The PDK used here is IHP SG13G2 with a modified .lib file: the timing, capacitance and power values were changed, while the .lef, .gds and wire RC files are unchanged. All results below are for the modified .lib, and differ from what the original PDK gives.

--- config.mk ---
export PLATFORM = ihp-sg13g2
export DESIGN_NAME = mem_port_arbiter
export DESIGN_NICKNAME = d
export VERILOG_FILES = /design/src/rtl/mem_port_arbiter.sv
export SDC_FILE = /design/constraint.sdc
export NUM_CORES = 1
export LEC_CHECK = 0
export ABC_AREA = 1
export BUFFER_PORTS_ARGS = -buffer_cell sg13g2_buf_4
export CORE_AREA = 24 24 140 258
export CTS_CLUSTER_DIAMETER = 80
export CTS_CLUSTER_SIZE = 4
export DETAILED_ROUTE_END_ITERATION = 10
export DIE_AREA = 0 0 164 282
export LIB_FILES = /design/modified/sg13g2_stdcell_typ_1p20V_25C.lib
export MAX_ROUTING_LAYER = Metal4
export PLACE_DENSITY = 0.78
export SYNTH_ARGS = -nofsm -noshare
export SYNTH_HDL_FRONTEND = slang
export SYNTH_SLANG_ARGS = --single-unit
--- constraint.sdc ---
create_clock -name clk -period 0.8 [get_ports clk]
set_input_delay 0.04 -clock clk [delete_from_list [all_inputs] [get_ports clk]]
set_output_delay 0.04 -clock clk [all_outputs]
set_load 0.02 [all_outputs]
--- src/rtl/mem_port_arbiter.sv ---
// mem_port_arbiter
//   Shares one backing memory port between instruction fetch (imem) and the
//   MEM/WB data path (dmem). Each requester sends one-cycle mask pulses. A
//   pulse is captured into that requester's pending register. From IDLE the
//   arbiter issues one pending request on mem_* for a single cycle. It then
//   waits for mem_resp and routes the response to the requester that owns
//   the transaction.
//
// Ports
//   clk, rst                          clock, synchronous active-high reset
//   imem_addr/rmask -> imem_rdata/resp    fetch request / response
//   dmem_addr/rmask/wmask/wdata -> dmem_rdata/resp   data request / response
//   mem_addr/rmask/wmask/wdata -> mem_rdata/resp     backing memory port
//
// Build option
//   MEM_ARB_RR_EN : when defined, a tie between the requesters goes to the
//                   one that was not granted last. The tracking register
//                   resets to imem, so the first tie goes to dmem. When not
//                   defined, dmem always wins over imem.
module mem_port_arbiter (
    input  logic        clk,
    input  logic        rst,
    input  logic [31:0] imem_addr,
    input  logic [3:0]  imem_rmask,
    output logic [31:0] imem_rdata,
    output logic        imem_resp,
    input  logic [31:0] dmem_addr,
    input  logic [3:0]  dmem_rmask,
    input  logic [3:0]  dmem_wmask,
    input  logic [31:0] dmem_wdata,
    output logic [31:0] dmem_rdata,
    output logic        dmem_resp,
    output logic [31:0] mem_addr,
    output logic [3:0]  mem_rmask,
    output logic [3:0]  mem_wmask,
    output logic [31:0] mem_wdata,
    input  logic [31:0] mem_rdata,
    input  logic        mem_resp
);

    localparam logic [1:0] IDLE   = 2'd0;
    localparam logic [1:0] WAIT_I = 2'd1;
    localparam logic [1:0] WAIT_D = 2'd2;

    logic [1:0]  state, state_nxt;

    logic        i_vld;
    logic [31:0] i_addr;
    logic [3:0]  i_rmask;

    logic        d_vld;
    logic [31:0] d_addr;
    logic [3:0]  d_rmask;
    logic [3:0]  d_wmask;
    logic [31:0] d_wdata;

    logic        i_req, d_req;
    logic        i_busy, d_busy;
    logic        i_take, d_take;
    logic        grant_i, grant_d;

    assign i_req = |imem_rmask;
    assign d_req = (|dmem_rmask) || (|dmem_wmask);

    // A requester stays busy until its resp cycle. In the resp cycle it may
    // already send its next request.
    assign i_busy = i_vld || ((state == WAIT_I) && !mem_resp);
    assign d_busy = d_vld || ((state == WAIT_D) && !mem_resp);

    // A request that arrives while the requester is busy is dropped, so the
    // stored copy is left unchanged.
    assign i_take = i_req && !i_busy;
    assign d_take = d_req && !d_busy;

    // A grant lasts only the single issue cycle. Gating it with rst keeps
    // mem_* at zero while reset is held.
`ifdef MEM_ARB_RR_EN
    logic last_d;   // 1: the most recent grant went to dmem

    always_ff @(posedge clk) begin
        if (rst)
            last_d <= 1'b0;
        else if (grant_i || grant_d)
            last_d <= grant_d;
    end

    assign grant_d = !rst && (state == IDLE) && d_vld && (!i_vld || !last_d);
`else
    assign grant_d = !rst && (state == IDLE) && d_vld;
`endif
    assign grant_i = !rst && (state == IDLE) && i_vld && !grant_d;

    // Pending registers. A grant (which needs vld=1) and a capture (which
    // needs vld=0) never happen in the same cycle.
    always_ff @(posedge clk) begin
        if (rst) begin
            i_vld   <= 1'b0;
            i_addr  <= '0;
            i_rmask <= '0;
            d_vld   <= 1'b0;
            d_addr  <= '0;
            d_rmask <= '0;
            d_wmask <= '0;
            d_wdata <= '0;
        end else begin
            if (grant_i) begin
                i_vld <= 1'b0;
            end else if (i_take) begin
                i_vld   <= 1'b1;
                i_addr  <= imem_addr;
                i_rmask <= imem_rmask;
            end
            if (grant_d) begin
                d_vld <= 1'b0;
            end else if (d_take) begin
                d_vld   <= 1'b1;
                d_addr  <= dmem_addr;
                d_rmask <= dmem_rmask;
                d_wmask <= dmem_wmask;
                d_wdata <= dmem_wdata;
            end
        end
    end

    always_comb begin
        state_nxt = state;
        case (state)
            IDLE: begin
                if (grant_d)
                    state_nxt = WAIT_D;
                else if (grant_i)
                    state_nxt = WAIT_I;
            end
            WAIT_I, WAIT_D: begin
                if (mem_resp)
                    state_nxt = IDLE;
            end
            default: state_nxt = IDLE;
        endcase
    end

    always_ff @(posedge clk) begin
        if (rst)
            state <= IDLE;
        else
            state <= state_nxt;
    end

    // Memory side: driven only in the issue cycle, otherwise all zero.
    always_comb begin
        mem_addr  = '0;
        mem_rmask = '0;
        mem_wmask = '0;
        mem_wdata = '0;
        if (grant_d) begin
            mem_addr  = d_addr;
            mem_rmask = d_rmask;
            mem_wmask = d_wmask;
            mem_wdata = d_wdata;
        end else if (grant_i) begin
            mem_addr  = i_addr;
            mem_rmask = i_rmask;
        end
    end

    // The response passes straight through to the owner in the same cycle.
    // A mem_resp seen in IDLE (a stray one) produces nothing.
    assign imem_resp  = !rst && (state == WAIT_I) && mem_resp;
    assign dmem_resp  = !rst && (state == WAIT_D) && mem_resp;
    assign imem_rdata = imem_resp ? mem_rdata : '0;
    assign dmem_rdata = dmem_resp ? mem_rdata : '0;

`ifndef SYNTHESIS
    // Protocol violations are reported but do not stop the run. The
    // arbiter's behaviour when a violation is ignored must stay observable.
    always @(posedge clk) begin
        if (!rst) begin
            assert (!((|dmem_rmask) && (|dmem_wmask)))
                else $warning("mem_port_arbiter: dmem read and write in one cycle");
            assert (!(i_req && i_busy))
                else $warning("mem_port_arbiter: imem request while busy ignored");
            assert (!(d_req && d_busy))
                else $warning("mem_port_arbiter: dmem request while busy ignored");
            assert (!(mem_resp && (state == IDLE)))
                else $warning("mem_port_arbiter: stray mem_resp in IDLE ignored");
        end
    end
`endif

endmodule
--- ihp-sg13g2_excerpts/config.mk ---
# Some lines of ihp-sg13g2/config.mk
# A value set with ?= is a default, which the design's own settings replace.
export DONT_USE_CELLS += \
sg13g2_lgcp_1 \
sg13g2_sighold \
sg13g2_slgcp_1 \
sg13g2_dfrbp_2
export MIN_ROUTING_LAYER    ?= Metal2
export MAX_ROUTING_LAYER    ?= Metal5
--- ihp-sg13g2_excerpts/tech.lef ---
# Some lines of ihp-sg13g2/lef/sg13g2_tech.lef
LAYER Metal2
  TYPE ROUTING ;
  DIRECTION VERTICAL ;
  PITCH 0.48 ;
  WIDTH 0.20 ;
END Metal2
LAYER Metal3
  TYPE ROUTING ;
  DIRECTION HORIZONTAL ;
  PITCH 0.42 ;
  WIDTH 0.20 ;
END Metal3
LAYER Metal4
  TYPE ROUTING ;
  DIRECTION VERTICAL ;
  PITCH 0.48 ;
  WIDTH 0.20 ;
END Metal4
LAYER Metal5
  TYPE ROUTING ;
  DIRECTION HORIZONTAL ;
  PITCH 0.42 ;
  WIDTH 0.20 ;
END Metal5
# Some lines of ihp-sg13g2/lef/sg13g2_stdcell.lef
SITE CoreSite
  CLASS CORE ;
  SIZE 0.48 BY 3.78 ;
END CoreSite
--- ihp-sg13g2_excerpts/setRC.tcl ---
# Some lines of ihp-sg13g2/setRC.tcl
# Resistance in kohm and capacitance in pF, per um of wire. Final timing uses extracted values instead.
set_layer_rc -layer Metal2 -resistance 2.53519E-03 -capacitance 1.69121E-04
set_layer_rc -layer Metal3 -resistance 1.54329E-03 -capacitance 1.82832E-04
set_layer_rc -layer Metal4 -resistance 6.31424E-04 -capacitance 1.66454E-04
set_layer_rc -layer Metal5 -resistance 6.84051E-04 -capacitance 8.57431E-05
set_wire_rc -signal -resistance 2.07259E-03 -capacitance 1.73072E-04
set_wire_rc -clock -resistance 2.48603E-03 -capacitance 1.44812E-04
--- ihp-sg13g2_excerpts/modified/cells.lib ---
/* modified .lib: these are not the original PDK's values */
/* An excerpt, not the whole library; the values are the modified ones that the flow read. Cells:
   for some kinds of gate, the type with the most total area after synthesis of run 1. Some cells of
   the worst setup path after synthesis of run 1 are included. Delay tables are given for some arcs
   of that path, cut to the rows and columns near its slews and loads. Further tables are examples,
   with their first few index points only. Other cells, attributes and tables are omitted. */
/* /design/modified/sg13g2_stdcell_typ_1p20V_25C.lib (modified) */
library (sg13g2_stdcell_typ_1p20V_25C) {
  delay_model : table_lookup;
  capacitive_load_unit (1,pf);
  leakage_power_unit : "1pW";
  time_unit : "1ns";
  voltage_unit : "1V";
  nom_voltage : 1.2;
  power_lut_template (POWER_7x7ds1) {
    variable_1 : input_transition_time;
    variable_2 : total_output_net_capacitance;
  }
  lu_table_template (TIMING_DELAY_7x7ds1) {
    variable_1 : input_net_transition;
    variable_2 : total_output_net_capacitance;
  }
  power_lut_template (passive_POWER_7x1ds1) {
    variable_1 : input_transition_time;
  }
  cell (sg13g2_a21oi_1) {
    area : 9.072;
    cell_leakage_power : 265.587;
    pin (Y) {
      direction : "output";
      function : "!((A1*A2)+B1)";
      max_capacitance : 0.3;
      timing () {
        related_pin : "A1";
        timing_sense : negative_unate;
        timing_type : combinational;
        cell_rise (TIMING_DELAY_7x7ds1) {
          index_1 ("0.0186, 0.0966");
          index_2 ("0.001, 0.0234, 0.039");
          values ( \
            "0.0342444, 0.130453, 0.196177", \
            "0.0530329, 0.154148, 0.220182" \
          );
        }
      }
    }
    pin (A1) {
      direction : "input";
      capacitance : 0.00283308;
      rise_capacitance : 0.00280676;
      fall_capacitance : 0.0028594;
    }
    pin (A2) {
      direction : "input";
      capacitance : 0.00286652;
      rise_capacitance : 0.00291007;
      fall_capacitance : 0.00282297;
    }
    pin (B1) {
      direction : "input";
      capacitance : 0.00270559;
      rise_capacitance : 0.00277187;
      fall_capacitance : 0.00263932;
    }
  }
  cell (sg13g2_buf_16) {
    area : 45.36;
    pin (X) {
      direction : "output";
      function : "A";
      max_capacitance : 4.8;
      timing () {
        related_pin : "A";
        timing_sense : positive_unate;
        timing_type : combinational;
        cell_rise (TIMING_DELAY_7x7ds1) {
          index_1 ("0.0186, 0.0966");
          index_2 ("0.001, 0.3744");
          values ( \
            "0.0587681, 0.136439", \
            "0.0982905, 0.177215" \
          );
        }
      }
    }
    pin (A) {
      direction : "input";
      capacitance : 0.0168794;
      rise_capacitance : 0.0171624;
      fall_capacitance : 0.0165964;
    }
  }
  cell (sg13g2_buf_8) {
    area : 23.5872;
    cell_leakage_power : 1516.99;
    pin (X) {
      direction : "output";
      function : "A";
      max_capacitance : 2.4;
      internal_power () {
        related_pin : "A";
        rise_power (POWER_7x7ds1) {
          index_1 ("0.0186, 0.0966, 0.174");
          index_2 ("0.001, 0.1872");
          values ( \
            "0.0258342, 0.0287888", \
            "0.0253253, 0.0273698", \
            "0.0256433, 0.0269419" \
          );
        }
      }
    }
    pin (A) {
      direction : "input";
      capacitance : 0.00848012;
      rise_capacitance : 0.00862176;
      fall_capacitance : 0.00833849;
    }
  }
  cell (sg13g2_dfrbpq_1) {
    area : 48.9888;
    cell_leakage_power : 750.459;
    pin (Q) {
      direction : "output";
      function : "IQ";
      max_capacitance : 0.3;
      timing () {
        related_pin : "CLK";
        timing_sense : non_unate;
        timing_type : rising_edge;
        cell_fall (TIMING_DELAY_7x7ds1) {
          index_1 ("0.0186, 0.0966");
          index_2 ("0.001, 0.0234, 0.039");
          values ( \
            "0.161999, 0.219574, 0.255918", \
            "0.201489, 0.259196, 0.295683" \
          );
        }
      }
    }
    pin (CLK) {
      direction : "input";
      capacitance : 0.00240962;
      rise_capacitance : 0.00258333;
      fall_capacitance : 0.00220696;
      internal_power () {
        rise_power (passive_POWER_7x1ds1) {
          index_1 ("0.0186, 0.0966, 0.174");
          values ( \
            "0.0129248, 0.0124728, 0.0125037" \
          );
        }
      }
    }
    pin (D) {
      direction : "input";
      capacitance : 0.00123507;
      rise_capacitance : 0.00122629;
      fall_capacitance : 0.00124386;
    }
    pin (RESET_B) {
      direction : "input";
      capacitance : 0.00442539;
      rise_capacitance : 0.00443403;
      fall_capacitance : 0.00441819;
    }
    ff (IQ,IQN) {
      clear : "RESET_B'";
      clocked_on : "CLK";
      next_state : "D";
    }
  }
  cell (sg13g2_inv_2) {
    area : 7.2576;
    cell_leakage_power : 220.423;
    pin (Y) {
      direction : "output";
      function : "!(A)";
      max_capacitance : 0.6;
      timing () {
        related_pin : "A";
        timing_sense : negative_unate;
        timing_type : combinational;
        cell_rise (TIMING_DELAY_7x7ds1) {
          index_1 ("0.0186, 0.0966");
          index_2 ("0.001, 0.0468");
          values ( \
            "0.013769, 0.0649126", \
            "0.0259209, 0.0975713" \
          );
        }
      }
    }
    pin (A) {
      direction : "input";
      capacitance : 0.00499389;
      rise_capacitance : 0.00508323;
      fall_capacitance : 0.00490455;
    }
  }
  cell (sg13g2_nand2_1) {
    area : 7.2576;
    cell_leakage_power : 101.557;
    pin (Y) {
      direction : "output";
      function : "!(A*B)";
      max_capacitance : 0.3;
      timing () {
        related_pin : "A";
        timing_sense : negative_unate;
        timing_type : combinational;
        cell_rise (TIMING_DELAY_7x7ds1) {
          index_1 ("0.0186, 0.0966");
          index_2 ("0.001, 0.0234");
          values ( \
            "0.0170385, 0.0651452", \
            "0.0327792, 0.0971347" \
          );
        }
      }
    }
    pin (A) {
      direction : "input";
      capacitance : 0.00317452;
      rise_capacitance : 0.0032204;
      fall_capacitance : 0.00312864;
    }
    pin (B) {
      direction : "input";
      capacitance : 0.00327593;
      rise_capacitance : 0.00340563;
      fall_capacitance : 0.00314622;
    }
  }
  cell (sg13g2_nor2_1) {
    area : 7.2576;
    cell_leakage_power : 113.605;
    pin (Y) {
      direction : "output";
      function : "!(A+B)";
      max_capacitance : 0.3;
      timing () {
        related_pin : "B";
        timing_sense : negative_unate;
        timing_type : combinational;
        cell_rise (TIMING_DELAY_7x7ds1) {
          index_1 ("0.0186, 0.0966");
          index_2 ("0.001, 0.0234, 0.039");
          values ( \
            "0.0212662, 0.10073, 0.154786", \
            "0.034991, 0.121913, 0.176029" \
          );
        }
      }
      internal_power () {
        related_pin : "B";
        rise_power (POWER_7x7ds1) {
          index_1 ("0.0186, 0.0966");
          index_2 ("0.001, 0.0234, 0.039");
          values ( \
            "0.00227585, 0.00270153, 0.00270408", \
            "0.00219086, 0.00244346, 0.00247965" \
          );
        }
      }
    }
    pin (A) {
      direction : "input";
      capacitance : 0.00243254;
      rise_capacitance : 0.00240974;
      fall_capacitance : 0.00245534;
    }
    pin (B) {
      direction : "input";
      capacitance : 0.00233525;
      rise_capacitance : 0.00239422;
      fall_capacitance : 0.00227627;
    }
  }
  cell (sg13g2_tiehi) {
    area : 7.2576;
    cell_leakage_power : 120.777;
    pin (L_HI) {
      direction : "output";
      function : "1";
    }
  }
}
Results with the modified .lib:
The excerpt's cells in the synthesized netlist of run 1
Instances and area
  dfrbpq_1: count 112, area of all instances 5486.7 µm²
  nor2_1: count 236, area of all instances 1712.8 µm²
  buf_8: count 19, area of all instances 448.2 µm²
  inv_2: count 37, area of all instances 268.5 µm²
  buf_16: count 5, area of all instances 226.8 µm²
  nand2_1: count 8, area of all instances 58.1 µm²
  a21oi_1: count 2, area of all instances 18.1 µm²
  tiehi: count 1, area of all instances 7.3 µm²
  types not in the excerpt (12): count 395, area of all instances 4109.6 µm²
  all cells: count 815, area of all instances 12336.1 µm²

Slew, load and delay along the worst setup path after synthesis of run 1
OpenSTA, ideal clock, no wires.
Launch
  kind: register -> register
  clock arrival at the launching flip-flop: 0.0000 ns
Arcs
  dfrbpq_1: timing arc CLK->Q, transitions rise->fall, input slew 0.0000 ns, load 0.0105 pF, cell delay 0.1770 ns
  inv_2: timing arc A->Y, transitions fall->rise, input slew 0.0438 ns, load 0.0110 pF, cell delay 0.0303 ns
  nor3_2: timing arc C->Y, transitions rise->fall, input slew 0.0263 ns, load 0.0048 pF, cell delay 0.0172 ns
  nor2_1: timing arc B->Y, transitions fall->rise, input slew 0.0194 ns, load 0.0100 pF, cell delay 0.0536 ns
  inv_4: timing arc A->Y, transitions rise->fall, input slew 0.0607 ns, load 0.0244 pF, cell delay 0.0330 ns
  nor2_2: timing arc B->Y, transitions fall->rise, input slew 0.0243 ns, load 0.0172 pF, cell delay 0.0495 ns
  buf_16: timing arc A->X, transitions rise->rise, input slew 0.0530 ns, load 0.0675 pF, cell delay 0.0901 ns
  buf_8: timing arc A->X, transitions rise->rise, input slew 0.0337 ns, load 0.0460 pF, cell delay 0.0849 ns
  nor2_2: timing arc B->Y, transitions rise->fall, input slew 0.0386 ns, load 0.0043 pF, cell delay 0.0177 ns
  nor3_2: timing arc C->Y, transitions fall->rise, input slew 0.0134 ns, load 0.0012 pF, cell delay 0.0275 ns
At the end point
  data arrival time: 0.5807 ns
  data required time: 0.6743 ns
  slack: 0.0936 ns

Results with the modified .lib:
==> results.md, run 1 <==
- Outcome: finished with violations
- Failing checks: max-fanout violations, negative setup slack
- Share of layout cells above drive strength 1: between 50% and 60%
- HPWL after detailed placement: 28,400 µm
- Global Route Usage Sum: between 10% and 20%
- Row count: 61
- Max-fanout violation count: 1
- Tmin final: 1.12 ns
- Hold path cells: 6
- DR WL Metal3: about 21,000 µm
- Routability congestion estimate: between 0.7 and 0.8
- Clk_skew: 0.00678 ns
- Pwr Density: 762 nW/µm²
- Warnings, synthesis: 1
- Worst min path class: input pin to register
- Synth top area share: 44.5%
- Worst setup margin: -0.325 ns
- Drt total wl: 52,100 µm
- Area contributors post-synth: dfrbpq_1 44%, nor2_1 14%, nor3_2 8.7%
- PortBufs: between 200 and 300
- Post-DRT Antenna Nets: 0
- Final setup vio count: 249
- Layout Area Growth over Synthesis: 97.4%
- Full die area: 46,200 µm²
- Critical path arrival: 1.08 ns
- Worst Path Max Fanout: 8
- CP endpoint kind: output port
- Final Hold Viols: 0
- Tapcell count: 0
- Vias/cell: 5.87
- Nets: roughly 1,600
- Slew @ Worst Pin: between 0.2 and 0.3 ns
- Total of flip-flops plus latches after synthesis: 112
- Synth cell types: 20
- Worst setup SP type: register
- Number of antenna diodes: 0
- Starting Density: 46.2%
- Via count: roughly 8,300
- Setup CP Type: register to output port
- Cell count after synthesis: slightly above 800
- Gr ovfl total: 0
- Data required, critical path: 0.76 ns
- RSZ-0062 raised after global routing: yes
- Htree depth: 4
- Max_slew headroom: 88.7%
- Largest net degree at the start of global routing: 17
- Wire length on Metal2: 27,500 µm
- DR WL Metal4: 3700 µm
- First-pass GRT wire length: 66,800 µm
- TritonCTS clock tree: done
- Worst-path clk slew: 0.03 ns
- Sink Count: approximately 110
- Largest area contributor in the netlist: dfrbpq_1
- Placed Cells incl. Taps: 1,262
- Slew Viols, Final: 0
- Ports: roughly 280
- VDD IR max: about 27 mV
- Final period utilization: 141%
- Cell Area, Synth: around 12,000 µm²
- Setup TNS: -53.82 ns
- Root buf cell: buf_8
- Final std cells w/o fill: 1,416
- Leak: between 1000 and 1500 nW
- Chip height: 282 µm
- DRC Markers: 0
- Core box area: 26,700 µm²
- Dpl ws: -0.0564 ns
- Worst-skew pair later-pin latency: 0.31 ns
- Cts bufs inserted: 17
- Avg Inst Size Synth: 15.1 µm²
- Drt wl/cell: 36.8 µm
- Longest Clk Path Bufs: 2
- Die W: 164 µm
- Final Total Pwr: 18.6 mW
- Pre-antenna DRT Iters: 5
- Vias in the first global route: 8,090
- Initial antenna violation count: 0
- Maxcap violations: 0
- Initial drt markers: 762
- Worst reg-to-reg path cell count: 9
- Fmax: around 890 MHz
- Seq/Total Area, Yosys: 44.5%
[metal layers]
layer | track usage [%] | vias to the layer above | share of wire [%]
Metal1 | - | 3739 | -
Metal2 | 34.9 | 4082 | 53
Metal3 | 19.0 | 486 | 40
Metal4 | 0.267 | 0 | 7.1
Metal5 | - | - | 0
[power by group]
group	internal [mW]	switching, mW
registers	9.81	0.297
logic	2.56	2.13
clock network	2.10	1.66
total	14.5	4.09
[cells in the final DEF, fill, tap and decap left out]
master and count:
nor2_2 213, dfrbpq_2 1, nor2b_1 23, buf_8 153
nand3_1 1, buf_4 162, nor3_2 103, dfrbpq_1 111
inv_1 36, nor3_1 81, buf_1 47, nor2_1 47
buf_16 61, buf_2 16, inv_2 36, nand2_2 3
inv_8 4, nor2b_2 85, a21oi_1 1, tiehi 112
a21oi_2 1, inv_4 4, dlygate4sd3_1 110, nand2_1 5
[sequential cells by signal, summed over array words and instances, names as in the netlist]
signal / count
d_addr: 32
d_wdata: 32
i_addr: 32
d_rmask: 4
d_wmask: 4
i_rmask: 4
state: 2
d_vld: 1
i_vld: 1
[logic make-up after synthesis]
logic type	Yosys count	synth area share, %
buf+inv	139	12.4
other cells	1	0.0588
compound gates	2	0.147
simple gates	561	42.9
flops	112	44.5
[area by class of cell]
cell class              instances  area, µm²
tie cells                     112        813
multi-input cells             563       6470
inverters                      80        573
repair buffers                532      10300
clock buffers                  17        749
fillers                       578       2320
flip-flops and latches        112       5490
[Yosys cell counts]
| cell type | n |
|---|---|
| a21oi_1 | 2 |
| buf_1 | 13 |
| buf_16 | 5 |
| buf_2 | 18 |
| buf_4 | 4 |
| buf_8 | 19 |
| dfrbpq_1 | 112 |
| inv_1 | 38 |
| inv_2 | 37 |
| inv_4 | 3 |
| inv_8 | 2 |
| nand2_1 | 8 |
| nand3_1 | 1 |
| nor2_1 | 236 |
| nor2_2 | 24 |
| nor2b_1 | 75 |
| nor2b_2 | 33 |
| nor3_1 | 118 |
| nor3_2 | 66 |
| tiehi | 1 |
[metrics by stage]
| stage | cell area [µm²] | util (%) | hold slack (ns) |
|---|---|---|---|
| 2_1_floorplan | 13100 | - | 0.121 |
| 3_3_place_gp | 17700 | 66.5 | 0.185 |
| 3_5_place_dp | 17700 | 66.5 | 0.186 |
| 4_1_cts | 23500 | 87.9 | 0.0174 |
| 5_1_grt | 24400 | 91.3 | 0.0478 |
| 6_report | 24400 | 91.3 | 0.0587 |
[final timing paths]
kind,start,slack (ns),end
min,mem_resp,0.06,state[1]
max,state[1],-0.32,mem_wmask[1]
max reg2reg,state[0],-0.22,d_wdata[21]
min reg2reg,d_wdata[31],0.27,d_wdata[31]
[worst max-delay path, stage by stage, from the launching register on]
cell and delay (ns):
dfrbpq_2 0.21, inv_4 0.02, nand3_1 0.08, nor2_2 0.08, inv_8 0.06, buf_4 0.10
buf_8 0.09, nor2b_2 0.05, buf_8 0.09
[what timing repair did]
action / CTS / global route
hold buffers: 110 / 0
pin swaps: 32 / 24
endpoints found under the hold margin: 109 / 0
setup buffers: 27 / 10
resized for setup: 433 / 112
setup endpoints to repair: 237 / 249
Note: power is estimated with default switching activity, not from simulation.
==> run 2: changes to the inputs <==
--- a/config.mk
+++ b/config.mk
@@ -7,11 +7,11 @@
 export LEC_CHECK = 0
 export ABC_AREA = 1
 export BUFFER_PORTS_ARGS = -buffer_cell sg13g2_buf_4
-export CORE_AREA = 24 24 140 258
+export CORE_AREA = 18 18 134 252
 export CTS_CLUSTER_DIAMETER = 80
 export CTS_CLUSTER_SIZE = 4
 export DETAILED_ROUTE_END_ITERATION = 10
-export DIE_AREA = 0 0 164 282
+export DIE_AREA = 0 0 152 270
 export LIB_FILES = /design/modified/sg13g2_stdcell_typ_1p20V_25C.lib
 export MAX_ROUTING_LAYER = Metal4
 export PLACE_DENSITY = 0.78
Results with the modified .lib:
==> results.md, run 2 (synthesis gave the netlist of run 1 again) <==
- Ports: 281
- Vias in the first global route: about 7,900
- Most frequent cells in the layout: 175 x nor2_2, 172 x buf_4, 156 x buf_8
- Nets: 1,576
- Longest Clk Path Bufs: 2
- Vias/cell: 5.62
- Dpl ws: -0.0881 ns
- Worst Path Max Fanout: 8
- Root buf cell: buf_8
- Failing checks: max-fanout violations, negative setup slack
- Placed Cells incl. Taps: 1,266
- Post-DP Area: 17,700 µm²
- DRC Markers: 0
- Post-route cell area: 23,900 µm²
- Leak: 1050 nW
- Final setup vio count: ~250
- Initial antenna violation count: 0
- Outcome: finished with violations
- Largest regs: d_addr (32), d_wdata (32), i_addr (32)
- Routability congestion estimate: 0.843
- Max_slew headroom: 89.2%
- Worst setup margin: -0.411 ns
- Chip height: 270 µm
- First-pass GRT wire length: 63,100 µm
- TritonCTS clock tree: done
- Most common cell after layout, fill and taps aside: nor2_2
- Setup TNS: -65.04 ns
- Maxcap violations: 0
- Starting Density: 46.2%
- Layout Area Growth over Synthesis: 94.1%
- Data required, critical path: 0.76 ns
- RSZ-0062 raised after global routing: yes
- Worst setup SP type: register
- HPWL after detailed placement: 26,900 µm
- Max-fanout violation count: 1
- Clk_skew: ~0.011 ns
- Slew Viols, Final: 0
- Register area: 5490 µm²
- Htree depth: 4
- CP endpoint kind: output port
- Worst min path class: input pin to register
- Die W: 152 µm
- # fillers: around 660
- Sink Count: 112
- Final std cells w/o fill: 1,431
- VDD IR max: about 19 mV
- Drt wl/cell: around 32 µm
- Post-DRT Antenna Nets: 0
- Setup CP Type: register to output port
- Largest net degree at the start of global routing: 17
- Row count: 61
- Critical path arrival: 1.17 ns
- Core box area: about 27,000 µm²
- Fmax: 826 MHz
- Cts bufs inserted: 17
- Final Hold Viols: 0
- Final period utilization: 151%
- Via count: ~8,000
- Number of antenna diodes: 0
- Worst-path clk slew: 0.03 ns
- Global Route Usage Sum: about a fifth
- Tapcell count: 0
- Pwr Density: 755 nW/µm²
- Area of the multi-input gates: 6230 µm²
- Share of layout cells above drive strength 1: 55.3%
- PortBufs: 280
- Final Total Pwr: 18.1 mW
- Initial drt markers: 530
- Worst-skew pair later-pin latency: 0.32 ns
- Full die area: 41,000 µm²
- Drt total wl: between 40,000 and 50,000 µm
- Slew @ Worst Pin: 0.271 ns
- Pre-antenna DRT Iters: 5
- Gr ovfl total: 0
- Tmin final: 1.21 ns
==> run 2: changes by cell type in the layout (fill, tap and decap cells not counted), sizes merged <==
cell	change
dlygate4sd3	+1
buf	+14
==> run 2: timing repair <==
action / CTS / global route
pin swaps: 18 / 22
resized for setup: 387 / 98
cloned: 0 / 0
endpoints found under the hold margin: 109 / 0
endpoints found under the setup margin: 238 / 249
setup buffers: 33 / 13
hold buffers: 111 / 0
==> run 2: final timing paths <==
path / start / endpoint / slack, ns / depth (start not counted)
max: state[0] / mem_wdata[22] / -0.41 / 9
min: dmem_wmask[1] / d_rmask[0] / 0.02 / 6
max reg2reg: state[0] / i_vld / -0.36 / 13
min reg2reg: i_addr[26] / i_addr[26] / 0.26 / 2
==> run 2: critical path, cell delays in order, from the launching register on <==
cell	delay (ns)
dfrbpq_2	0.20
inv_2	0.03
buf_8	0.07
nand3_1	0.10
nor2_2	0.08
inv_8	0.05
buf_16	0.09
buf_1	0.10
nor2b_2	0.06
buf_8	0.09
==> run 2: metal layers <==
layer | share of wire [%] | track usage, % | wire, µm
Metal2 | 54 | 38.1 | 25200
Metal3 | 38 | 18.4 | 17900
Metal5 | 0 | - | 0
Metal4 | 7.3 | 1.73 | 3380
==> run 2: layout make-up <==
| type | instances | share of cell area (%) |
|---|---|---|
| tie cells | 112 | 3.39 |
| multi-input cells | 563 | 26.0 |
| inverters | 80 | 2.43 |
| repair buffers | 547 | 42.1 |
| flip-flops and latches | 112 | 22.9 |
| clock buffers | 17 | 3.13 |
==> run 2: stage by stage <==
step / hold WS [ns] / util [%]
floorplan: 0.121 / -
global placement: 0.185 / 66.4
detailed placement: 0.187 / 66.4
CTS: 0.00786 / 87.0
global route: 0.0325 / 89.8
finish: 0.0231 / 89.8
==> run 2: power breakdown <==
group          total [mW]  internal (mW)  switching, mW
combinational        4.31           2.37           1.94
clock                3.70           2.10           1.61
sequential           10.1           9.81          0.251
